## config.mk

```make
export PLATFORM = asap7
export DESIGN_NAME = fft_st_framer
export DESIGN_NICKNAME = d
export VERILOG_FILES = /design/src/rtl/fft_st_framer.sv
export SDC_FILE = /design/constraint.sdc
export NUM_CORES = 1
export LEC_CHECK = 0
export BUFFER_PORTS_ARGS = -buffer_cell BUFx2_ASAP7_75t_R
export CAP_MARGIN = 25
export CORE_MARGIN = 1
export CORE_UTILIZATION = 53
export CORNER = TC
export DETAILED_ROUTE_END_ITERATION = 16
export GPL_TIMING_DRIVEN = 1
export PLACE_DENSITY = 0.79
export RECOVER_POWER = 100
export SKIP_CTS_REPAIR_TIMING = 1
export SYNTH_ARGS = -nofsm -noshare
export SYNTH_HDL_FRONTEND = slang
export SYNTH_SLANG_ARGS = --single-unit
```

## constraint.sdc

```tcl
# times in ps, capacitances in fF
create_clock -name clk_clk -period 705 [get_ports clk_clk]
set_input_delay 105.75 -clock clk_clk [delete_from_list [all_inputs] [get_ports clk_clk]]
set_output_delay 105.75 -clock clk_clk [all_outputs]
set_load 5 [all_outputs]
```

## src/rtl/fft_st_framer.sv

```systemverilog
// rtl/fft_st_framer.sv - Avalon-ST framer feeding the FFT core plus peak-bin analyser on its output
//
// Source path: registers input samples into FFT packets of 2^clamp(cfg_log2_n) beats,
//   with SOP/EOP and {real, imag, fftpts, inverse} packed into src_data.
// Sink path: checks framing of the FFT output stream and publishes, once per frame,
//   the bin with the largest |re|+|im| together with the frame exponent and an error flag.
// Ports:
//   clk_clk, reset_reset_n                       clock, asynchronous active-low reset
//   cfg_log2_n, cfg_inverse, cfg_clear           run-time configuration, sticky clear pulse
//   in_valid/in_ready/in_real/in_imag            sample input stream
//   src_valid/src_ready/src_sop/src_eop/
//   src_error/src_data                           stream towards the FFT core
//   snk_valid/snk_ready/snk_sop/snk_eop/
//   snk_error/snk_data                           stream from the FFT core
//   result_valid/bin/mag/exp/err                 per-frame peak report
//   err_sticky                                   any error since last clear
module fft_st_framer #(
    parameter int DATA_W     = 16,
    parameter int LOG2_N_MAX = 10,
    parameter int EXP_W      = 6
) (
    input  logic                           clk_clk,
    input  logic                           reset_reset_n,
    input  logic [3:0]                     cfg_log2_n,
    input  logic                           cfg_inverse,
    input  logic                           cfg_clear,
    input  logic                           in_valid,
    output logic                           in_ready,
    input  logic [DATA_W-1:0]              in_real,
    input  logic [DATA_W-1:0]              in_imag,
    output logic                           src_valid,
    input  logic                           src_ready,
    output logic                           src_sop,
    output logic                           src_eop,
    output logic [1:0]                     src_error,
    output logic [2*DATA_W+LOG2_N_MAX+1:0] src_data,
    input  logic                           snk_valid,
    output logic                           snk_ready,
    input  logic                           snk_sop,
    input  logic                           snk_eop,
    input  logic [1:0]                     snk_error,
    input  logic [2*DATA_W+EXP_W-1:0]      snk_data,
    output logic                           result_valid,
    output logic [LOG2_N_MAX-1:0]          result_bin,
    output logic [DATA_W:0]                result_mag,
    output logic [EXP_W-1:0]               result_exp,
    output logic                           result_err,
    output logic                           err_sticky
);

    localparam logic [0:0] WAIT_SOP = 1'b0;
    localparam logic [0:0] IN_FRAME = 1'b1;

    localparam logic [LOG2_N_MAX-1:0] IDX_ONE = 1;
    localparam logic [LOG2_N_MAX:0]   PTS_ONE = 1;

    function automatic logic [3:0] clamp_log2(input logic [3:0] c);
        if (c < 4'd3) return 4'd3;
        if (int'(c) > LOG2_N_MAX) return 4'(LOG2_N_MAX);
        return c;
    endfunction

    // Index of the last beat of a 2^k frame, i.e. 2^k - 1.
    function automatic logic [LOG2_N_MAX-1:0] last_index(input logic [3:0] k);
        logic [LOG2_N_MAX-1:0] r;
        for (int i = 0; i < LOG2_N_MAX; i++) r[i] = (i < int'(k));
        return r;
    endfunction

    // One extra bit so that |-2^(DATA_W-1)| is representable.
    function automatic logic [DATA_W:0] abs_ext(input logic [DATA_W-1:0] x);
        logic [DATA_W:0] xe;
        xe = {x[DATA_W-1], x};
        return xe[DATA_W] ? -xe : xe;
    endfunction

    // ---------------- source path ----------------
    logic [LOG2_N_MAX-1:0] sidx;
    logic [LOG2_N_MAX-1:0] src_last;
    logic                  src_inv;
    logic [LOG2_N_MAX-1:0] cur_last;
    logic                  cur_inv;
    logic                  accept;

    assign in_ready  = !src_valid || src_ready;
    assign accept    = in_valid && in_ready;
    assign src_error = 2'b00;

    // Frame size and direction are taken live on the first beat, then held for the frame.
    always_comb begin
        cur_last = src_last;
        cur_inv  = src_inv;
        if (sidx == '0) begin
            cur_last = last_index(clamp_log2(cfg_log2_n));
            cur_inv  = cfg_inverse;
        end
    end

    always_ff @(posedge clk_clk or negedge reset_reset_n) begin
        if (!reset_reset_n) begin
            src_valid <= 1'b0;
            src_sop   <= 1'b0;
            src_eop   <= 1'b0;
            src_data  <= '0;
            src_last  <= '0;
            src_inv   <= 1'b0;
            sidx      <= '0;
        end else if (accept) begin
            src_valid <= 1'b1;
            src_sop   <= (sidx == '0);
            src_eop   <= (sidx == cur_last);
            src_data  <= {in_real, in_imag, {1'b0, cur_last} + PTS_ONE, cur_inv};
            src_last  <= cur_last;
            src_inv   <= cur_inv;
            sidx      <= (sidx == cur_last) ? '0 : sidx + IDX_ONE;
        end else if (src_ready) begin
            src_valid <= 1'b0;
        end
    end

    // ---------------- sink path ----------------
    logic [0:0]            state;
    logic [LOG2_N_MAX-1:0] sidx_snk;
    logic [LOG2_N_MAX-1:0] snk_last;
    logic [LOG2_N_MAX-1:0] peak_bin;
    logic [DATA_W:0]       peak_mag;
    logic [EXP_W-1:0]      exp_q;
    logic                  frame_err;

    logic [DATA_W-1:0]     beat_re;
    logic [DATA_W-1:0]     beat_im;
    logic [EXP_W-1:0]      beat_exp;
    logic [DATA_W:0]       mag;
    logic                  last_beat;
    logic                  mag_gt;
    logic                  beat_err;
    logic                  pub;
    logic [LOG2_N_MAX-1:0] pub_bin;
    logic [DATA_W:0]       pub_mag;
    logic [EXP_W-1:0]      pub_exp;
    logic                  pub_err;
    logic                  drop;

    assign snk_ready = 1'b1;
    assign beat_re   = snk_data[2*DATA_W+EXP_W-1 -: DATA_W];
    assign beat_im   = snk_data[DATA_W+EXP_W-1 -: DATA_W];
    assign beat_exp  = snk_data[EXP_W-1:0];
    assign mag       = abs_ext(beat_re) + abs_ext(beat_im);

    always_comb begin
        last_beat = (sidx_snk == snk_last);
        mag_gt    = (mag > peak_mag);
        beat_err  = frame_err | (|snk_error) | (snk_eop != last_beat);
        pub       = 1'b0;
        pub_bin   = peak_bin;
        pub_mag   = peak_mag;
        pub_exp   = exp_q;
        pub_err   = 1'b1;
        drop      = 1'b0;
        if (snk_valid) begin
            if (state == WAIT_SOP) begin
                drop = !snk_sop;
            end else if (snk_sop) begin
                // Unexpected SOP: the frame in progress is cut short and reported as bad.
                pub = 1'b1;
            end else if (snk_eop || last_beat) begin
                pub     = 1'b1;
                pub_bin = mag_gt ? sidx_snk : peak_bin;
                pub_mag = mag_gt ? mag : peak_mag;
                pub_exp = beat_exp;
                pub_err = beat_err;
            end
        end
    end

    always_ff @(posedge clk_clk or negedge reset_reset_n) begin
        if (!reset_reset_n) begin
            state     <= WAIT_SOP;
            sidx_snk  <= '0;
            snk_last  <= '0;
            peak_bin  <= '0;
            peak_mag  <= '0;
            exp_q     <= '0;
            frame_err <= 1'b0;
        end else if (snk_valid) begin
            if (snk_sop) begin
                state     <= IN_FRAME;
                snk_last  <= last_index(clamp_log2(cfg_log2_n));
                sidx_snk  <= IDX_ONE;
                peak_bin  <= '0;
                peak_mag  <= mag;
                exp_q     <= beat_exp;
                frame_err <= (|snk_error) | snk_eop;
            end else if (state == IN_FRAME) begin
                if (mag_gt) begin
                    peak_bin <= sidx_snk;
                    peak_mag <= mag;
                end
                exp_q     <= beat_exp;
                frame_err <= beat_err;
                if (snk_eop || last_beat) begin
                    state    <= WAIT_SOP;
                    sidx_snk <= '0;
                end else begin
                    sidx_snk <= sidx_snk + IDX_ONE;
                end
            end
        end
    end

    always_ff @(posedge clk_clk or negedge reset_reset_n) begin
        if (!reset_reset_n) begin
            result_valid <= 1'b0;
            result_bin   <= '0;
            result_mag   <= '0;
            result_exp   <= '0;
            result_err   <= 1'b0;
            err_sticky   <= 1'b0;
        end else begin
            result_valid <= pub;
            if (pub) begin
                result_bin <= pub_bin;
                result_mag <= pub_mag;
                result_exp <= pub_exp;
                result_err <= pub_err;
            end
            // A new error takes priority over a simultaneous clear.
            if (drop || (pub && pub_err)) begin
                err_sticky <= 1'b1;
            end else if (cfg_clear) begin
                err_sticky <= 1'b0;
            end
        end
    end

endmodule
```

==> results of run 1 <==
## power by group through the flow
stage	Sequential, uW	Clock (uW)	Combinational, uW
floorplan	367	0	473
global placement	378	0	546
detailed placement	379	0	553
CTS	374	237	554
global route	379	245	576
finish	375	236	554
## layout make-up
type	instances	area (um2)
clock buffers	22	4.170
tie cells	159	6.955
inverters	135	5.905
well taps	126	3.674
multi-input cells	773	85.57
repair buffers	201	15.05
fillers	1524	109.5
clock inverters	10	1.196
flip-flops and latches	156	59.14
## cells in the mapped netlist, types with 7 or more instances
master / n / area share (%)
AOI221x1: 13 / 1.7
NAND2x1: 48 / 2.7
OR4x1: 24 / 1.6
OR3x1: 43 / 2.4
OAI22x1: 11 / 1.0
XOR2x2: 27 / 2.8
OA21x2: 57 / 3.7
AO32x1: 19 / 1.4
DFFASRHQNx1: 156 / 38
MAJx2: 17 / 1.4
OA31x2: 13 / 1.8
INVx1: 135 / 3.8
AOI21x1: 18 / 1.3
AND4x1: 22 / 1.4
AO21x1: 121 / 6.8
BUFx6f: 9 / 0.84
NOR2x1: 42 / 2.4
AND2x2: 38 / 2.1
BUFx2: 51 / 2.4
AND5x1: 7 / 0.52
OA211x2: 17 / 1.3
OR2x2: 31 / 1.7
XNOR2x2: 59 / 6.1
AND3x1: 82 / 4.6
OAI21x1: 20 / 1.5
## worst register-to-register path, delay by kind of cell, from the launching register on
family	cells	stage delay, ps
buffers and inverters	2	92
flip-flops	1	81
AO/OA/AOI/OAI	6	167
AND/OR/NAND/NOR	4	116
## metal layers
metal,global-route usage (%),vias to the layer above
M7,0,-
M6,0,0
M5,3.003,0
M4,2.582,131
M3,22.30,729
M2,24.74,6408
M1,-,4402
## metrics by stage
step	power [uW]	cell area (um2)	TNS, ps
after floorplan	839.9	163.1	0
after global placement	924.2	176.5	0
after detailed placement	931.7	176.5	-18.67
after CTS	1165	181.9	0
after global routing	1201	181.7	0
final	1164	181.7	0
## state kept, by name (all words and copies together), names as in the netlist, 6 cells and up
name,cells
exp_q,6
result_mag,17
peak_mag,17
peak_bin,10
sidx,10
sidx_snk,10
snk_last,8
src_last,10
result_bin,10
src_data,44
result_exp,6
## cells by family (layout without fill, tap and decap cells)
family          count (synthesis)  count (layout)
other cells                     2             159
flops                         156             156
xor+xnor                       87              87
buf+inv                       200             368
fa+ha+maj                      18              18
simple gates                  352             352
compound gates                316             316
## final timing paths
path	endpoint	slack [ps]	cells past startpoint
min reg2reg	src_data[4]	56	1
max reg2reg	peak_bin[2]	219	12
min in group asynchronous	src_data[19]	72	1
max	peak_mag[8]	49	15
min	exp_q[4]	45	2
max in group asynchronous	sidx[4]	345	2
==> key figures, run 1 <==
STA
  • Final period utilization: 93.04%
  • Fin crit period: 655.9 ps
  • Worst slew margin: -29.77%
  • Max-slew violations: 203
  • RSZ-0062 raised after global routing: no
  • Max Fclk: 1525 MHz
  • Hold Slack: 44.58 ps
  • Worst slew pin tran: 415.3 ps
  • Final worst slack: 49.07 ps
  • Final setup fails: 0
  • Final Hold Viols: 0
  • Clock Skew: 6.283 ps

Clock tree
  • # H-tree levels: 4
  • CTS tree: built
  • Clock sinks: 156
  • Worst-path clk slew: 16 ps
  • CTS buffer count: 17
  • CTS max path bufs: 2
  • Worst skew pair latency: 86 ps
  • Root Buffer: BUFx4

Worst setup path
  • CP Capture Type: flop
  • Crit-path most repeated cell: AO21x1
  • CP Class: in2reg
  • Crit-path cells: BUFx2, OR4x1, OA211x2, OR3x1, XOR2x2, AND4x1, AOI21x1, OA33x2, XOR2x2, XNOR2x1, AND4x1, AO21x1, AO21x1, AO21x1, OA21x2
  • CP max stage cell: AO21x1
  • Buf+Inv Stages, Crit Path: 1
  • Startpoint Class: input port
  • Slowest stage delay, CP: 74 ps
  • CP max FO: 16
  • Worst Path Arrival: 716 ps
  • Reg2reg start: peak_mag[12]
  • WP data required: 765 ps
  • Critical path origin: snk_data[25]
  • Top Family by Delay on Critical Path: compound AO/OA/AOI/OAI gates

Logic synthesis
  • Netlist cell types: 48
  • FFs w/ async S/R, synth: 100.0%
  • Main flop type after synthesis: DFFASRHQNx1
  • Cells after Synth: 1131
  • Adder-Cell Fraction of Synth Area: 1.559%
  • Simple-gate portion of the synthesized area: 20.99%
  • Largest family of logic cells by synthesized area: compound AO/OA/AOI/OAI gates
  • Sequential area share after synthesis: 37.85%
  • Post-Syn Area per Cell: 0.1381 um2
  • Yosys Warn Count: 1
  • Mapped cell area: 156.2 um2
  • FF+latch count, synth: 156
  • Post-synthesis compound-gate area fraction: 23.29%
  • XOR/XNOR Fraction of Synth Area: 8.941%

Global route
  • Largest net degree at the start of global routing: 85
  • Grt ovf: 0
  • Global-route wire length before repair: 5.209 mm
  • Gr usage total: 10.76%
  • Vias in the first global route: 10610

Placed design
  • Cells after DPL: 1550
  • Routability congestion estimate: 0.5590
  • Dpl ws: -2.960 ps
  • Port Buffer Count: 168
  • HPWL after detailed placement: 2.402 mm

Route
  • Routed M2 length: 1.152 mm
  • DR vias: 11670
  • M4 WL: 314 um
  • Top routing layer used: M5
  • Final ANT Viol Nets: 0
  • M3 routed WL: 1.661 mm
  • DR WL/cell: 2.062 um
  • Initial detailed-routing violation count: 320
  • Final WL: 3.262 mm
  • TritonRoute pass-1 iters: 4
  • Via density: 7.377
  • Residual DRC: 0

Power
  • Clock Power Share: 20.2%
  • Sw Share: 39.46%
  • Peak supply drop: 3.101 mV
  • Seq pwr share: 32.2%
  • P_sw: 459.3 uW
  • P_int: 704.6 uW
  • PD cells: 6408 nW/um2
  • Combinational share of power: 47.6%
  • Leakage: 0.1243 uW

Status
  • Failing checks: max-slew violations
  • Outcome: finished, violations left

Finish
  • Most common cell after layout, fill and taps aside: BUFx2
  • N_diodes: 0
  • Final core utilization: 62.39%
  • Area Overhead vs Synth: 16.28%
  • Fin cells: 1582
  • Most frequent cells in the layout: 175 x BUFx2, 157 x TIEHIx1, 156 x DFFASRHQNx1
  • Share of cells above drive strength 1: 34.68%
  • Final nets: 1529

Die
  • Die Wd: 19.17 um
  • Die area: 367.4 um2
  • Boundary pin count: 172
  • CORE AREA: 291.2 um2
  • Die height: 19.17 um
  • Initial cell density of the core: 53.65%
  • Std cell rows: 63

Min path
  • Hold path start: snk_data[4]
  • Hold/Removal Path Class: in2reg

Job
  • MaxCap Viol Count: 0
Note: power is estimated with default switching activity, not from simulation.
==> run 2: changes to the inputs <==
Settings changed: PLACE_DENSITY 0.79 to 0.76.
==> key figures, run 2 (synthesis gave the netlist of run 1 again) <==
Status
  • Outcome: finished, violations left
  • Failing checks: max-capacitance violations, max-slew violations

Global route
  • Global-route wire length before repair: 5.192 mm
  • Vias in the first global route: 10810
  • Grt ovf: 0
  • Largest net degree at the start of global routing: 107
  • Gr usage total: 10.69%

Finish
  • Most frequent cells in the layout: 178 x BUFx2, 157 x TIEHIx1, 156 x DFFASRHQNx1
  • Most common cell after layout, fill and taps aside: BUFx2
  • Max FFs per register: 44
  • Area Overhead vs Synth: 16.16%
  • Final nets: 1530
  • Share of cells above drive strength 1: 34.64%
  • FILL cells: 1601
  • Largest register by flop count: src_data
  • N_diodes: 0
  • Biggest regs: src_data x44, peak_mag x17, result_mag x17

STA
  • Max-slew violations: 151
  • Final period utilization: 94.02%
  • Fin crit period: 662.8 ps
  • RSZ-0062 raised after global routing: no
  • Worst slew pin tran: 553.0 ps
  • Final setup fails: 0
  • Max Fclk: 1509 MHz
  • Worst slew margin: -72.81%
  • Clock Skew: 6.279 ps
  • Final worst slack: 42.15 ps
  • Setup TNS: 0 ps
  • Final Hold Viols: 0

Route
  • DR WL/cell: 2.059 um
  • Residual DRC: 0
  • Final ANT Viol Nets: 0
  • DR vias: 11680
  • Initial detailed-routing violation count: 354
  • Final WL: 3.256 mm
  • Via density: 7.385
  • TritonRoute pass-1 iters: 4

Die
  • Boundary pin count: 172
  • Die area: 367.4 um2
  • Std cell rows: 63
  • Die height: 19.17 um
  • CORE AREA: 291.2 um2
  • Initial cell density of the core: 53.65%
  • Die Wd: 19.17 um

Power
  • PD cells: 6422 nW/um2
  • Leakage: 0.1245 uW
  • Peak supply drop: 2.543 mV
  • Pwr Total: 1166 uW

Min path
  • WHS Path Cells: 2
  • Hold/Removal Path Class: in2reg

Worst setup path
  • WP data required: 764 ps
  • R2R depth: 12
  • CP max FO: 16
  • CP Capture Type: flop
  • Startpoint Class: input port
  • Worst Path Arrival: 722 ps
  • CP Class: in2reg

Placed design
  • Routability congestion estimate: 0.5622
  • Dpl ws: 2.304 ps
  • Port Buffer Count: 168
  • HPWL after detailed placement: 2.383 mm

Clock tree
  • CTS buffer count: 17
  • Worst-path clk slew: 15 ps
  • CTS tree: built
  • Clock sinks: 156
  • CTS max path bufs: 2
  • Root Buffer: BUFx4
  • Worst skew pair latency: 85 ps
  • # H-tree levels: 4

Job
  • MaxCap Viol Count: 1
run 2: path summary, 6_finish.rpt:
| kind | slack, ps | end | startpoint |
|---|---|---|---|
| max reg2reg | 220 | peak_bin[3] | peak_mag[12] |
| min reg2reg | 57 | src_eop | src_eop |
| min | 45 | exp_q[1] | snk_data[1] |
| max | 42 | peak_mag[15] | snk_data[9] |
| max in group asynchronous | 322 | result_mag[10] | reset_reset_n |
| min in group asynchronous | 56 | src_data[19] | reset_reset_n |
run 2: power breakdown:
group	switching (uW)	internal [uW]	total, uW	leakage [uW]
Clock	96.4	140	237	0.00738
Sequential	59.3	316	376	0.0274
Combinational	293	260	553	0.0898
Total	449	717	1170	0.125
run 2: critical path, cell delays in order:
cell and delay [ps]:
BUFx2 21, OR4x1 49, BUFx2 33, OA31x2 27, XOR2x2 43, XOR2x2 32, BUFx2 31, NAND2x1 32
AO211x2 36, AND4x1 39, NOR2x1 21, XNOR2x2 32, AND4x1 43, AO21x1 39, AO21x1 75, AO21x1 36
OA21x2 23
run 2: area by class of cell:
class,count,area [um2],share of cell area (%)
multi-input combinational,773,85.57,47.15
sequential,156,59.14,32.59
timing repair buffer,202,15.10,8.323
tie,159,6.955,3.832
inverter,135,5.905,3.254
clock buffer,26,4.826,2.659
tap,126,3.674,2.025
clock inverter,4,0.3062,0.1687
run 2: layer usage:
layer	global-route usage (%)	wire, um	vias up	part of all wire [%]
M7	0	0	-	0
M6	0	0	0	0
M5	3.059	129	0	4.0
M4	2.261	303	119	9.3
M3	22.45	1666	762	51
M2	24.42	1156	6391	36
M1	-	-	4403	-
run 2: stage by stage:
stage	hold slack (ps)	instance area (um2)	util, %	cells
2_1_floorplan	54.76	163.1	-	1288
3_3_place_gp	57.01	176.6	60.64	1551
3_5_place_dp	57.60	176.6	60.64	1551
4_1_cts	40.45	181.7	62.41	1581
5_1_grt	39.42	181.5	62.33	1581
6_report	45.27	181.5	62.33	1581
